==> src/rtl/div_seq_ctrl.sv <==
// Sequential 16/8 restoring divider controller: valid/ready in, valid/ready out, one quotient bit per cycle.
// Optional quotient-overflow short path enabled by defining DIV_SEQ_OVF_CHK_EN.
module div_seq_ctrl #(
    parameter logic [7:0] DZ_Q = 8'hFF
) (
    input  logic        clk,
    input  logic        rst_n,
    input  logic        in_valid,
    output logic        in_ready,
    input  logic [15:0] n,
    input  logic [7:0]  d,
    output logic        out_valid,
    input  logic        out_ready,
    output logic [7:0]  q,
    output logic [7:0]  r,
    output logic        dz,
    output logic        ovf,
    output logic        busy
);

    typedef enum logic [1:0] {
        IDLE = 2'd0,
        CALC = 2'd1,
        DONE = 2'd2
    } state_t;

    state_t      state_reg;
    logic [7:0]  n_lo_reg;
    logic [7:0]  d_reg;
    logic [7:0]  rem_reg;
    logic [2:0]  cnt_reg;
    logic [7:0]  q_reg;
    logic [7:0]  r_reg;
    logic        dz_reg;
`ifdef DIV_SEQ_OVF_CHK_EN
    logic        ovf_reg;
`endif

    // Partial remainder only keeps 8 bits; the shifted-out MSB lives in t[8] for the compare.
    logic [8:0]  t;
    logic        take;
    logic [7:0]  diff;
    logic [7:0]  rem_next;

    assign t        = {rem_reg, n_lo_reg[cnt_reg]};
    assign take     = (t >= {1'b0, d_reg});
    assign diff     = t[7:0] - d_reg;
    assign rem_next = take ? diff : t[7:0];

    always_ff @(posedge clk or negedge rst_n) begin
        if (!rst_n) begin
            state_reg <= IDLE;
            n_lo_reg  <= 8'h00;
            d_reg     <= 8'h00;
            rem_reg   <= 8'h00;
            cnt_reg   <= 3'd0;
            q_reg     <= 8'h00;
            r_reg     <= 8'h00;
            dz_reg    <= 1'b0;
`ifdef DIV_SEQ_OVF_CHK_EN
            ovf_reg   <= 1'b0;
`endif
        end else begin
            case (state_reg)
                IDLE: begin
                    if (in_valid) begin
                        n_lo_reg <= n[7:0];
                        d_reg    <= d;
                        rem_reg  <= n[15:8];
                        cnt_reg  <= 3'd7;
                        q_reg    <= 8'h00;
                        dz_reg   <= 1'b0;
`ifdef DIV_SEQ_OVF_CHK_EN
                        ovf_reg  <= 1'b0;
`endif
                        // Divide-by-zero wins over the overflow check.
                        if (d == 8'h00) begin
                            q_reg     <= DZ_Q;
                            r_reg     <= n[7:0];
                            dz_reg    <= 1'b1;
                            state_reg <= DONE;
                        end
`ifdef DIV_SEQ_OVF_CHK_EN
                        else if (n[15:8] >= d) begin
                            q_reg     <= 8'hFF;
                            r_reg     <= 8'hFF;
                            ovf_reg   <= 1'b1;
                            state_reg <= DONE;
                        end
`endif
                        else begin
                            state_reg <= CALC;
                        end
                    end
                end
                CALC: begin
                    rem_reg        <= rem_next;
                    q_reg[cnt_reg] <= take;
                    if (cnt_reg == 3'd0) begin
                        r_reg     <= rem_next;
                        state_reg <= DONE;
                    end else begin
                        cnt_reg <= cnt_reg - 3'd1;
                    end
                end
                DONE: begin
                    if (out_ready) begin
                        state_reg <= IDLE;
                    end
                end
                default: state_reg <= IDLE;
            endcase
        end
    end

    assign in_ready  = (state_reg == IDLE);
    assign out_valid = (state_reg == DONE);
    assign busy      = (state_reg == CALC);
    assign q         = q_reg;
    assign r         = r_reg;
    assign dz        = dz_reg;
`ifdef DIV_SEQ_OVF_CHK_EN
    assign ovf       = ovf_reg;
`else
    assign ovf       = 1'b0;
`endif

endmodule

==> config.mk <==
export PLATFORM = ihp-sg13g2
export DESIGN_NAME = div_seq_ctrl
export DESIGN_NICKNAME = d
export VERILOG_FILES = /design/src/rtl/div_seq_ctrl.sv
export SDC_FILE = /design/constraint.sdc
export NUM_CORES = 1
export LEC_CHECK = 0
export BUFFER_PORTS_ARGS = -buffer_cell sg13g2_buf_2
export CAP_MARGIN = 15
export CORE_UTILIZATION = 60
export DETAILED_ROUTE_END_ITERATION = 12
export MAX_ROUTING_LAYER = Metal4
export PLACE_DENSITY = 0.85
export SLEW_MARGIN = 20
export SYNTH_ARGS = -nofsm -noshare
export SYNTH_HDL_FRONTEND = slang
export SYNTH_SLANG_ARGS = --single-unit
==> constraint.sdc <==
create_clock -name clk -period 2.56 [get_ports clk]
set_input_delay 0.64 -clock clk [delete_from_list [all_inputs] [get_ports clk]]
set_output_delay 0.64 -clock clk [all_outputs]
set_load 0.01 [all_outputs]
* Word level (Yosys, flattened, before mapping)
Cells that the tools add are included.
** Storage, ports and cells
- Memories kept :: 0
- Output and inout bits :: 21
- Bits in latches :: 0
- Word-level logic and storage cells :: 54
- Bits in writable memories :: 0
- Bits in registers :: 46
- Bits in read-only memories :: 0
** Operators by class
- Shift-type cells :: 0
- Multiply operators :: 0
- Bitwise gates (word level) :: 0
- Equal/unequal tests :: 7
- Divide/modulo/power cells :: 0
- Mux-type cells :: 24
- Reductions and logical operators :: 10
- $add $sub $neg :: 2
- Magnitude comparators :: 3
** Operator list (count)
- two-way mux 8 bit :: 7
- one-hot mux 8 bit (2 select lines) :: 3
- greater-or-equal comparator 9 x 8 -> 1 bit :: 1
- bitwise mux 8 bit :: 1
- logical NOT 8 bit :: 1
- two-way mux 2 bit :: 4
- subtractor 8 bit :: 1
- two-way mux 3 bit :: 2
- != test 2 x 1 -> 1 bit, second input constant :: 3
- one-hot mux 2 bit (3 select lines) :: 1
- one-hot mux 3 bit (2 select lines) :: 1
- AND reduction 3 bit :: 2
- < comparator 3 x 4 -> 1 bit, second input constant :: 1
- != test 2 bit, second input constant :: 2
- AND reduction 2 bit :: 2
- AND reduction 4 bit :: 1
- binary-select mux 1 bit (select 3 bit) :: 1
- demux 1 bit (select 3 bit) :: 1
- greater-or-equal comparator 3 x 1 -> 1 bit, second input constant :: 1
- logical NOT 3 bit :: 1
- two-way mux 1 bit :: 3
- subtractor 3 x 1 -> 3 bit, second input constant :: 1
- == test 2 x 1 -> 1 bit, second input constant :: 1
- == test 2 bit, second input constant :: 1
- 3 further kinds :: 3

* Longest topological paths before layout
Gate-level depths: netlist of run 1.
- Depth after elaboration :: 6
- Depth in mapped cells :: 9
- Depth with buffers taken out :: 8

* Worst setup path before layout of run 1
OpenSTA, ideal clock, no wires.
- Path type :: in2reg
- Start :: input in_valid
- End :: register q_reg[0] (netlist: q[0])
- Path slack :: 0.885 ns
- Arrival time :: 1.549 ns
- Setup time :: 0.126 ns
- Required time :: 2.434 ns
- Stages :: 7
- Cells stage by stage :: nor2b_1 -> nand3_1 -> a21oi_1 -> buf_1 -> nand2_1 -> a21oi_1 -> o21ai_1
** Between the ends
- Word-level cells in the longest chain between the ends :: 2
** Ends and longest elaborated chain
- from (decl) :: line 8 : input logic in_valid,
- != test 2 bit (no source line)
- AND reduction 2 bit (no source line)
- to (signal, indexed assignment) :: line 98 : q_reg[cnt_reg] <= take;
- to (decl) :: line 32 : logic [7:0] q_reg;
No other way between the ends.
A chain may end at the register's enable or synchronous reset.

* Worst setup path in the final report of run 1
- Start :: register cnt_reg[1]
- End :: register rem_reg[6]
** Between the ends
- Word-level cells in the longest chain between the ends :: 5
** Ends and longest elaborated chain
- from (decl) :: line 31 : logic [2:0] cnt_reg;
- from (signal assigned) :: line 103 : cnt_reg <= cnt_reg - 3'd1;
- binary-select mux 1 bit (select 3 bit) (*) :: line 45 : assign t = {rem_reg, n_lo_reg[cnt_reg]};
- two-way mux 1 bit (implied by the code) (*) :: line 45
- subtractor 8 bit or greater-or-equal comparator 9 x 8 -> 1 bit (tied branches) :: line 47, 46
- two-way mux 8 bit (*) :: line 48 : assign rem_next = take ? diff : t[7:0];
- one-hot mux 8 bit (2 select lines) (*) :: line 64 : case (state_reg)
- to (signal assigned) :: line 69 : rem_reg <= n[15:8];
- to (signal assigned) :: line 97 : rem_reg <= rem_next;
- to (decl) :: line 30 : logic [7:0] rem_reg;
Mark *: on every way between the ends. The rest lies on a longest branch, timed or not. The select of a mux whose other input is x is not followed.

==> results of run 1 <==
[stage by stage]
step	utilization (%)	cell area, sq um
final	68.1	5690
after global routing	68.1	5690
after CTS	68.1	5690
after detailed placement	66.4	5550
after global placement	66.4	5550
after floorplan	-	5130
[Yosys cell counts, types with 3 or more instances]
cell type	count
sg13g2_dfrbpq_1	46
sg13g2_nand2_1	33
sg13g2_nor2_1	33
sg13g2_o21ai_1	28
sg13g2_a21oi_1	20
sg13g2_mux2_1	18
sg13g2_inv_1	17
sg13g2_nor3_1	15
sg13g2_nand3_1	14
sg13g2_nor2b_1	12
sg13g2_buf_1	11
sg13g2_a22oi_1	9
sg13g2_xnor2_1	9
sg13g2_nand2b_1	8
sg13g2_a221oi_1	7
sg13g2_and2_1	7
sg13g2_nor4_1	7
sg13g2_or2_1	7
sg13g2_nand4_1	6
sg13g2_a21o_1	5
sg13g2_and3_1	3
sg13g2_buf_2	3
[report_power, final]
group	switching (mW)	internal, mW
combinational	0.958	0.733
clock	0.161	0.132
sequential	0.187	1.46
total	1.31	2.33
[logic make-up after synthesis]
logic type      after synthesis
simple gates                155
other cells                   1
flops                        46
mux                          18
xor+xnor                     11
buf+inv                      33
compound gates               70
[critical path: cells and delay by family, from the launching register on]
family          cells  cell delay (ps)
simple gates        6             1170
flops               1              210
buf+inv             1              180
compound gates      2              280
[cell type report]
| cell class | count | area (sq um) |
|---|---|---|
| Sequential cell | 46 | 2250 |
| Fill cell | 432 | 2670 |
| Multi-Input combinational cell | 254 | 2570 |
| Timing Repair Buffer | 74 | 622 |
| Inverter | 17 | 92.5 |
| Clock buffer | 9 | 131 |
| Clock inverter | 2 | 10.9 |
| Tie cell | 1 | 7.26 |
[layer usage]
metal	up-vias	part of all wire, %	track usage (%)
Metal5	-	0	-
Metal4	0	6.0	0.412
Metal3	101	44	14.0
Metal2	1179	50	24.1
Metal1	1342	-	-
[layout by cell type, fill, tap and decap left out, types with 6 or more instances in the layout]
| cell type | n |
|---|---|
| sg13g2_mux2_1 | 18 |
| sg13g2_and2_1 | 7 |
| sg13g2_buf_4 | 9 |
| sg13g2_nor3_1 | 15 |
| sg13g2_a21oi_1 | 20 |
| sg13g2_nand2b_1 | 8 |
| sg13g2_nor4_1 | 7 |
| sg13g2_nand2_1 | 33 |
| sg13g2_buf_1 | 27 |
| sg13g2_xnor2_1 | 9 |
| sg13g2_o21ai_1 | 28 |
| sg13g2_inv_1 | 19 |
| sg13g2_a22oi_1 | 9 |
| sg13g2_nand3_1 | 14 |
| sg13g2_or2_1 | 7 |
| sg13g2_nor2_1 | 33 |
| sg13g2_nor2b_1 | 12 |
| sg13g2_a221oi_1 | 7 |
| sg13g2_buf_2 | 47 |
| sg13g2_nand4_1 | 6 |
| sg13g2_dfrbpq_1 | 46 |
[worst paths after layout]
check                           start         end  slack, ps  cells after the start
setup / recovery           cnt_reg[1]  rem_reg[6]        590                      9
hold reg to reg                  r[2]        r[2]        300                      2
max in group asynchronous       rst_n    d_reg[2]       1330                      3
hold / removal                   r[2]        r[2]        300                      2
setup reg to reg           cnt_reg[1]  rem_reg[6]        590                      9
min in group asynchronous       rst_n        q[1]        650                      1
==> flow_summary.json, run 1 <==
{
  "maximum_clock_skew_at_final_layout_ps": 10.2,
  "synth_top_cell_by_area": "sg13g2_dfrbpq_1",
  "postSynthCellCount": 334,
  "finalHoldViolCount": 0,
  "root_buffer": "sg13g2_buf_4",
  "antenna_cells_inserted": 0,
  "start_util_pct": 61.3,
  "via_count_of_the_first_global_routing_pass": 2631,
  "globalRoute.totalOverflow": 0,
  "die-area_sq_um": 16200,
  "initialDrtViolationCount": 237,
  "synth.ff_latch_count": 46,
  "place_congestion": 0.606,
  "transition_at_the_pin_with_the_smallest_max_transition_slack_ps": 473,
  "first_pass_iters": 4,
  "share_of_the_synthesized_area_in_compound_gates_ao_oa_aoi_oai_pct": 13.9,
  "maxSlewHeadroom_pct": 81.1,
  "route.detailed.wl_per_inst_um": 26.0,
  "grt_antenna_before_repair": 0,
  "yosysUniqueCellTypes": 34,
  "cts-resized-gates": 0,
  "rsz_0062_raised_after_global_routing": "no",
  "timing.fmax_mhz": 507,
  "vdd_drop_max_v": 0.00383,
  "worst_slack_setup_final_ps": 588,
  "avgViaCountPerCell": 6.51,
  "final.setup.tns_ps": 0,
  "clock_tree_from_tritoncts": "built",
  "critical_path.max_stage_delay_ps": 400,
  "synthesis.area_sq_um": 5130,
  "slowest_stage": "sg13g2_nor4_1",
  "report.final.slew_viol_count": 0,
  "grt_start_max_net_pins": 9,
  "synth_simple_gate_area_share_pct": 26.8,
  "chipWidth_um": 127,
  "dpl.cell_count": 392,
  "die_span_y_um": 127,
  "detailed_place_hpwl_mm": 8.49,
  "antenna_viol_nets_final": 0,
  "largest_family_of_logic_cells_by_synthesized_area": "simple AND/OR/NAND/NOR gates",
  "synth.net_count": 362,
  "global_route.usage.total_pct": 12.9,
  "core-area_sq_um": 8360,
  "finalCritPeriodShare_pct": 77.0,
  "final-instance-count-excl-fill": 403,
  "dp_worst_setup_slack_ps": 538,
  "path_cells": "buf_1 -> and2_1 -> a22oi_1 -> and3_1 -> nor4_1 -> a221oi_1 -> nand3b_1 -> and4_1 -> nor4_2",
  "dominantRegCellSynth": "sg13g2_dfrbpq_1",
  "htree_levels": 3,
  "vias": 2622,
  "hold-worst-slack_ps": 296,
  "pin_count": 49,
  "route.final.wire_length_mm": 10.5,
  "cts.hold.buffers_added": 0,
  "hold_class": "reg -> reg",
  "finalPower_mw": 3.63,
  "port-buffer-count": 47,
  "route.metal4.wl_um": 626,
  "cts_max_path_buffers": 2,
  "grt_first_pass_wirelength_mm": 16.6,
  "synth.avg_cell_area_sq_um": 15.3,
  "synth_top_cells_by_area": "sg13g2_dfrbpq_1 44%, sg13g2_mux2_1 6.4%, sg13g2_o21ai_1 5.0%",
  "p_per_area_nw_per_um2": 638,
  "clock_sinks": 46,
  "metal3_length_mm": 4.61,
  "min_period_ps": 1970,
  "cellLeakagePower_nw": 195,
  "final_net_count": 431,
  "required_ps": 2660,
  "pins_over_their_fanout_limit": 0,
  "maxCapViolations": 0,
  "yosys.area_share.xor_xnor_pct": 3.12,
  "cts_post_setup_buffers_inserted": 0,
  "drive_above_1_share_pct": 15.6,
  "tritoncts.num_buffers": 9,
  "setup_viol": 0,
  "synth_top_area_share_pct": 44.0,
  "worstSetupStartpointType": "flip-flop",
  "critPathKind": "reg -> reg",
  "drt_drc_violations_left": 0,
  "critical_path.max_fanout": 8,
  "row_count": 24,
  "wl_metal2_mm": 5.26,
  "post_synthesis_sequential_area_ratio_pct": 44.0,
  "critical_path_arrival_ps": 2070,
  "worst_setup_path_end_kind": "flip-flop",
  "area_delta_synth_final_pct": 11.0,
  "run_status": "complete, no violations",
  "clk_latency_ps": 230,
  "synth_warnings": 1,
  "yosys-mux-area-fraction_pct": 6.37,
  "clk_pin_slew_worst_paths_ps": 50,
  "floorplan.tapcells": 0
}
Note: power is estimated with default switching activity, not from simulation.
==> run 2: changes to the inputs <==
--- a/config.mk
+++ b/config.mk
@@ -5,12 +5,13 @@
 export SDC_FILE = /design/constraint.sdc
 export NUM_CORES = 1
 export LEC_CHECK = 0
+export ABC_AREA = 1
 export BUFFER_PORTS_ARGS = -buffer_cell sg13g2_buf_2
 export CAP_MARGIN = 15
-export CORE_UTILIZATION = 60
+export CORE_UTILIZATION = 56
 export DETAILED_ROUTE_END_ITERATION = 12
 export MAX_ROUTING_LAYER = Metal4
-export PLACE_DENSITY = 0.85
+export PLACE_DENSITY = 0.81
 export SLEW_MARGIN = 20
 export SYNTH_ARGS = -nofsm -noshare
 export SYNTH_HDL_FRONTEND = slang
==> constraint.sdc (replaced) <==
create_clock -name clk -period 2 [get_ports clk]
set_input_delay 0.5 -clock clk [delete_from_list [all_inputs] [get_ports clk]]
set_output_delay 0.5 -clock clk [all_outputs]
set_load 0.01 [all_outputs]
==> run 2 against run 1 <==
Synthesized area shrank 11%. Global-route usage is 2.0 points lower. Clock power grew 26%. Register-to-register slack lost 440 ps. Via count is 18% lower. Final area is 7.9% lower. First-iteration DRC count is 57% lower.
==> flow_summary.json, run 2 <==
{
  "port-buffer-count": 47,
  "die-area_sq_um": 15700,
  "antenna_viol_nets_final": 0,
  "detailed_place_hpwl_mm": 6.92,
  "synth.avg_cell_area_sq_um": 15.2,
  "required_ps": 2110,
  "area_delta_synth_final_pct": 14.9,
  "global_route.usage.total_pct": 10.9,
  "p_per_area_nw_per_um2": 817,
  "chipWidth_um": 125,
  "synthMostInstantiatedCell": "sg13g2_dfrbpq_1",
  "synth_top_cells_by_area": "sg13g2_dfrbpq_1 49%, sg13g2_a21oi_1 9.0%, sg13g2_nor2_1 5.9%",
  "synth.ff_latch_count": 46,
  "synth_simple_gate_area_share_pct": 23.7,
  "maxSlewHeadroom_pct": 90.8,
  "synth_top_cell_by_area": "sg13g2_dfrbpq_1",
  "grt_start_max_net_pins": 9,
  "finalCritPeriodShare_pct": 92.6,
  "maximum_clock_skew_at_final_layout_ps": 6.03,
  "hold-path-endpoint": "q[0]",
  "setup_viol": 0,
  "critical-path-top-delay-family": "simple AND/OR/NAND/NOR gates",
  "worstReg2RegStart": "cnt_reg[1]",
  "final_net_count": 401,
  "ff2ff_setup_slack_ps": 150,
  "clk_latency_ps": 230,
  "yosys-mux-area-fraction_pct": 5.17,
  "transition_at_the_pin_with_the_smallest_max_transition_slack_ps": 230,
  "r2r_end": "r[6]",
  "grt_antenna_before_repair": 0,
  "critical_path_arrival_ps": 1970,
  "min_period_ps": 1850,
  "tritoncts.num_buffers": 9,
  "critPathMostFrequentCell": "sg13g2_nand2_2",
  "dpl-instance-area_sq_um": 5060,
  "holdCritStartpoint": "q[0]",
  "pins_over_their_fanout_limit": 0,
  "synth.cells.most_frequent": "46 x sg13g2_dfrbpq_1, 45 x sg13g2_a21oi_1, 37 x sg13g2_nor2_1",
  "final_design_area_no_fill_sq_um": 5240,
  "htree_levels": 3,
  "run_status": "complete, no violations",
  "pin_count": 49,
  "postSynthCellCount": 299,
  "finalHoldViolCount": 0,
  "grt_first_pass_wirelength_mm": 13.6,
  "largest_family_of_logic_cells_by_synthesized_area": "simple AND/OR/NAND/NOR gates",
  "vdd_drop_max_v": 0.00780,
  "worstSetupStartpointType": "flip-flop",
  "die_span_y_um": 125,
  "layout.cells.most_common": "sg13g2_buf_2",
  "clock_tree_from_tritoncts": "built",
  "finalPower_mw": 4.28,
  "worst_path_bufs_invs": 1,
  "slowest_stage": "sg13g2_dfrbpq_2",
  "critPathKind": "reg -> reg",
  "critical_path.max_stage_delay_ps": 230,
  "start_util_pct": 58.4,
  "final-instance-count-excl-fill": 373,
  "share_of_the_synthesized_area_in_compound_gates_ao_oa_aoi_oai_pct": 13.5,
  "first_pass_iters": 4,
  "clk_pin_slew_worst_paths_ps": 40,
  "row_count": 23,
  "cellLeakagePower_nw": 190,
  "clock_sinks": 46,
  "route.detailed.wl_per_inst_um": 22.9,
  "maxCapViolations": 0,
  "avgViaCountPerCell": 5.73,
  "drt_drc_violations_left": 0,
  "yosys.area_share.xor_xnor_pct": 3.18,
  "vias": 2137,
  "timing.fmax_mhz": 540,
  "r2r.worst_path.cells": 20,
  "core-area_sq_um": 7800,
  "report.final.slew_viol_count": 0,
  "floorplan.tapcells": 0,
  "dpl.cell_count": 358,
  "hold_class": "reg -> reg",
  "yosysUniqueCellTypes": 23,
  "drive_above_1_share_pct": 22.3,
  "synthesis.area_sq_um": 4560,
  "initialDrtViolationCount": 102,
  "post_synthesis_sequential_area_ratio_pct": 49.4,
  "place_congestion": 0.586,
  "final.setup.tns_ps": 0,
  "critical_path.max_fanout": 6,
  "synth_top_area_share_pct": 49.4,
  "root_buffer": "sg13g2_buf_4",
  "worst_setup_path_end_kind": "flip-flop",
  "worstHoldPathCells": 2,
  "synth_warnings": 1,
  "cts_max_path_buffers": 2,
  "layout.cells.most_common_list": "47 x sg13g2_buf_2, 45 x sg13g2_a21oi_1, 43 x sg13g2_dfrbpq_1",
  "synth.net_count": 327,
  "path_cells": "nor2_2 -> nand3_1 -> nand2_1 -> nor2b_1 -> nand3_1 -> nand2_1 -> nand2_2 -> nand2_2 -> nand2_2 -> nand2_2 -> nand3_1 -> nand3_1 -> nand2_2 -> nand2_2 -> nand2_2 -> buf_1 -> o21ai_1 -> nor2_2 -> nor2b_1 -> nor2_1",
  "route.final.wire_length_mm": 8.56,
  "antenna_cells_inserted": 0,
  "via_count_of_the_first_global_routing_pass": 2225,
  "globalRoute.totalOverflow": 0,
  "dominantRegCellSynth": "sg13g2_dfrbpq_1"
}
-- run 2: changes by cell type in the layout (fill, tap and decap cells not counted), sizes merged, moves of 6 or more --
| cell | before | now |
|---|---|---|
| nand2 | 34 | 46 |
| a22oi | 9 | 1 |
| nor3 | 17 | 1 |
| and2 | 7 | 1 |
| nand4 | 6 | 0 |
| a21oi | 21 | 48 |
| a221oi | 7 | 0 |
| nor2 | 34 | 43 |
| nor4 | 8 | 2 |
| inv | 19 | 27 |
| or2 | 7 | 0 |
| o21ai | 28 | 17 |
-- run 2: repair_timing --
action | in CTS | in global routing
hold buffers | 0 | 0
resized for setup | 0 | 4
endpoints found under the setup margin | 0 | 13
setup buffers | 0 | 4
-- run 2: cell families (layout without fill, tap and decap cells) --
group	after synthesis	in the layout
buffers and inverters	33	107
other	1	1
DFF	46	46
xor gates and xnor gates	10	10
muxes	13	13
AOI/OAI and AO/OA	66	66
and+or+nand+nor	130	130
-- run 2: worst reg2reg max path: cells and delay by family (launching register included) --
family	cells	stage delay, ps
DFF	1	230
buffers and inverters	1	130
AOI/OAI and AO/OA	1	120
and+or+nand+nor	18	1270
-- run 2: final cells by class --
type	count	area, sq um
Tie cell	1	7.26
Clock inverter	2	10.9
Clock buffer	9	131
Timing Repair Buffer	71	608
Fill cell	397	2560
Sequential cell	46	2260
Inverter	25	147
Multi-Input combinational cell	219	2080
-- run 2: layer usage --
metal   up-vias  GRT usage [%]  wire, um  share of wire [%]
Metal2      920           21.5      4820                 56
Metal3       49           11.1      3360                 39
Metal1     1168              -         -                  -
Metal5        -              -         0                  0
Metal4        0         0.0913       371                4.3
-- run 2: worst max path at each step --
stage / endpoint / slack (ps) / cells after the start / startpoint
2_1_floorplan: rem_reg[3] / 430 / 20 / cnt_reg[0]
6_report: r[6] / 150 / 20 / cnt_reg[1]
4_1_cts: rem_reg[3] / 5 / 19 / cnt_reg[1]
3_5_place_dp: rem_reg[3] / 30 / 19 / cnt_reg[1]
3_3_place_gp: rem_reg[2] / 100 / 18 / cnt_reg[1]
5_1_grt: r[6] / -9 / 20 / cnt_reg[1]
-- run 2: where the power goes --
| group | internal [mW] | switching [mW] |
|---|---|---|
| combinational | 0.785 | 1.07 |
| sequential | 1.86 | 0.200 |
| clock | 0.169 | 0.200 |
-- run 2: per-stage QoR --
stage,hold slack [ps],utilization [%],setup WS (ps)
final,302,67.1,148
after global routing,329,67.1,-9.13
after CTS,311,66.6,4.68
after detailed placement,297,64.8,27.0
after global placement,280,64.8,102
after floorplan,280,-,428
==> run 3: changes to the inputs <==
==> constraint.sdc (replaced) <==
create_clock -name clk -period 2 [get_ports clk]
set_input_delay 0.4 -clock clk [delete_from_list [all_inputs] [get_ports clk]]
set_output_delay 0.4 -clock clk [all_outputs]
set_load 0.01 [all_outputs]
==> run 3 against run 2 <==
Worst hold slack got worse by 11 ps. Sequential share of layout area about the same. Clock power about the same. Clock-buffer cell count unchanged.
==> flow_summary.json, run 3 (synthesis gave the netlist of run 2 again) <==
{
  "route.final.wire_length_mm": 8.81,
  "vdd_drop_max_v": 0.00513,
  "clock_tree_from_tritoncts": "built",
  "cts_max_path_buffers": 2,
  "p_sw_mw": 1.50,
  "place_congestion": 0.589,
  "transition_at_the_pin_with_the_smallest_max_transition_slack_ps": 256,
  "drt_drc_violations_left": 0,
  "antenna_cells_inserted": 0,
  "floorplan.tapcells": 0,
  "die_span_y_um": 125,
  "maxSlewHeadroom_pct": 89.8,
  "grtUsagemetal4_pct": 0.335,
  "pin_count": 49,
  "final-instance-count-excl-fill": 372,
  "metal3_length_mm": 3.54,
  "path_cells": "inv_4 -> nor2b_1 -> nand2_2 -> nand2_2 -> nor2_2 -> nand3_1 -> nand2_1 -> nand2_2 -> nand2_2 -> nand2_2 -> nand2_2 -> nand3_1 -> nand3_1 -> nand2_2 -> nand2_2 -> nand2_2 -> buf_4 -> a21oi_2 -> o21ai_1 -> a21oi_1",
  "layout.cells.most_common_list": "47 x sg13g2_buf_2, 45 x sg13g2_a21oi_1, 44 x sg13g2_dfrbpq_1",
  "grt_use_metal3_pct": 11.4,
  "detailed_place_hpwl_mm": 7.21,
  "run_status": "complete, no violations",
  "power.share.switching_pct": 34.8,
  "cts.hold.buffers_added": 0,
  "timing.fmax_mhz": 555,
  "via_count_of_the_first_global_routing_pass": 2230,
  "maxCapViolations": 0,
  "globalRoute.busiestLayer": "Metal2",
  "dpl-instance-area_sq_um": 5070,
  "critPathMostFrequentCell": "sg13g2_nand2_2",
  "hold-worst-slack_ps": 292,
  "area_delta_synth_final_pct": 14.8,
  "power.share.clock_pct": 8.6,
  "htree_levels": 3,
  "groute.layer.metal2.usage_pct": 21.9,
  "finalPower_mw": 4.30,
  "report.final.slew_viol_count": 0,
  "maximum_clock_skew_at_final_layout_ps": 6.57,
  "grt_first_pass_wirelength_mm": 14.1,
  "global_route.usage.total_pct": 11.3,
  "power_report.internal_total_mw": 2.80,
  "clock_sinks": 46,
  "critical_path_arrival_ps": 1910,
  "hold_class": "reg -> reg",
  "die-area_sq_um": 15700,
  "share_seq_of_total_power_pct": 47.9,
  "min_period_ps": 1800,
  "p_per_area_nw_per_um2": 821,
  "final_net_count": 400,
  "wl_metal2_mm": 4.96,
  "first_pass_iters": 4,
  "rsz_0062_raised_after_global_routing": "no",
  "pins_over_their_fanout_limit": 0,
  "critical_path.max_stage_delay_ps": 240,
  "core-area_sq_um": 7800,
  "tritoncts.num_buffers": 9,
  "final_util_pct": 67.1,
  "worstSetupStartpointType": "flip-flop",
  "layout.cells.most_common": "sg13g2_buf_2",
  "dpl.cell_count": 359,
  "final_design_area_no_fill_sq_um": 5230,
  "slowest_stage": "sg13g2_dfrbpq_1",
  "dp_worst_setup_slack_ps": 91.4,
  "grt_antenna_before_repair": 0,
  "clk_pin_slew_worst_paths_ps": 50,
  "worst_setup_path_end_kind": "flip-flop",
  "globalRoute.totalOverflow": 0,
  "antenna_viol_nets_final": 0,
  "power_frac_comb_pct": 43.5,
  "grt_start_max_net_pins": 9,
  "required_ps": 2110,
  "worst_slack_setup_final_ps": 197,
  "final.setup.tns_ps": 0,
  "root_buffer": "sg13g2_buf_4",
  "clk_latency_ps": 230,
  "chipWidth_um": 125,
  "vias": 2196,
  "setup_viol": 0,
  "initialDrtViolationCount": 114,
  "drive_above_1_share_pct": 22.3,
  "row_count": 23,
  "cellLeakagePower_nw": 191,
  "start_util_pct": 58.4,
  "critical_path.max_fanout": 8,
  "avgViaCountPerCell": 5.90,
  "route.detailed.wl_per_inst_um": 23.7,
  "port-buffer-count": 47,
  "finalCritPeriodShare_pct": 90.1,
  "critical-path-top-delay-family": "simple AND/OR/NAND/NOR gates",
  "route.metal4.wl_um": 307,
  "worst_path_bufs_invs": 2,
  "critPathKind": "reg -> reg",
  "finalHoldViolCount": 0
}
run 3: cell types whose count changed in the layout (fill, tap and decap cells not counted), sizes merged:
| cell | previous run | this run |
|---|---|---|
| buf | 80 | 79 |
run 3: routing by layer:
layer | vias up | share of wire, %
Metal1 | 1165 | -
Metal2 | 966 | 56
Metal3 | 65 | 40
Metal4 | 0 | 3.5
Metal5 | - | 0
run 3: path summary, 6_finish.rpt:
| check | startpoint | endpoint | slack (ps) | depth (start not counted) |
|---|---|---|---|---|
| max | cnt_reg[0] | r[2] | 200 | 20 |
| min | q[0] | q[0] | 290 | 2 |
| max reg2reg | cnt_reg[0] | r[2] | 200 | 20 |
| min reg2reg | q[0] | q[0] | 290 | 2 |
| max in group asynchronous | rst_n | rem_reg[2] | 1140 | 3 |
| min in group asynchronous | rst_n | n_lo_reg[7] | 540 | 2 |
run 3: repair_timing:
action | CTS | global route
setup buffers | 0 | 2
setup endpoints to repair | 0 | 12
gates resized for setup | 0 | 4
run 3: cell type report:
class                   instances  area (sq um)
tie cells                       1          7.26
flip-flops and latches         46          2260
clock inverters                 2          10.9
fillers                       393          2570
multi-input cells             219          2080
clock buffers                   9           131
inverters                      25           147
repair buffers                 70           601
run 3: worst reg2reg max path: cells and delay by family, from the launching register on:
family / cells / stage delay (ps)
buffers and inverters: 2 / 190
DFF: 1 / 240
and+or+nand+nor: 15 / 1000
AOI/OAI and AO/OA: 3 / 260
run 3: power groups by stage:
stage | registers (mW) | clock network (mW) | logic (mW)
finish | 2.06 | 0.370 | 1.87
global route | 2.10 | 0.412 | 2.09
CTS | 2.06 | 0.377 | 1.85
detailed placement | 2.07 | 0 | 1.84
global placement | 2.06 | 0 | 1.77
floorplan | 2.04 | 0 | 1.34
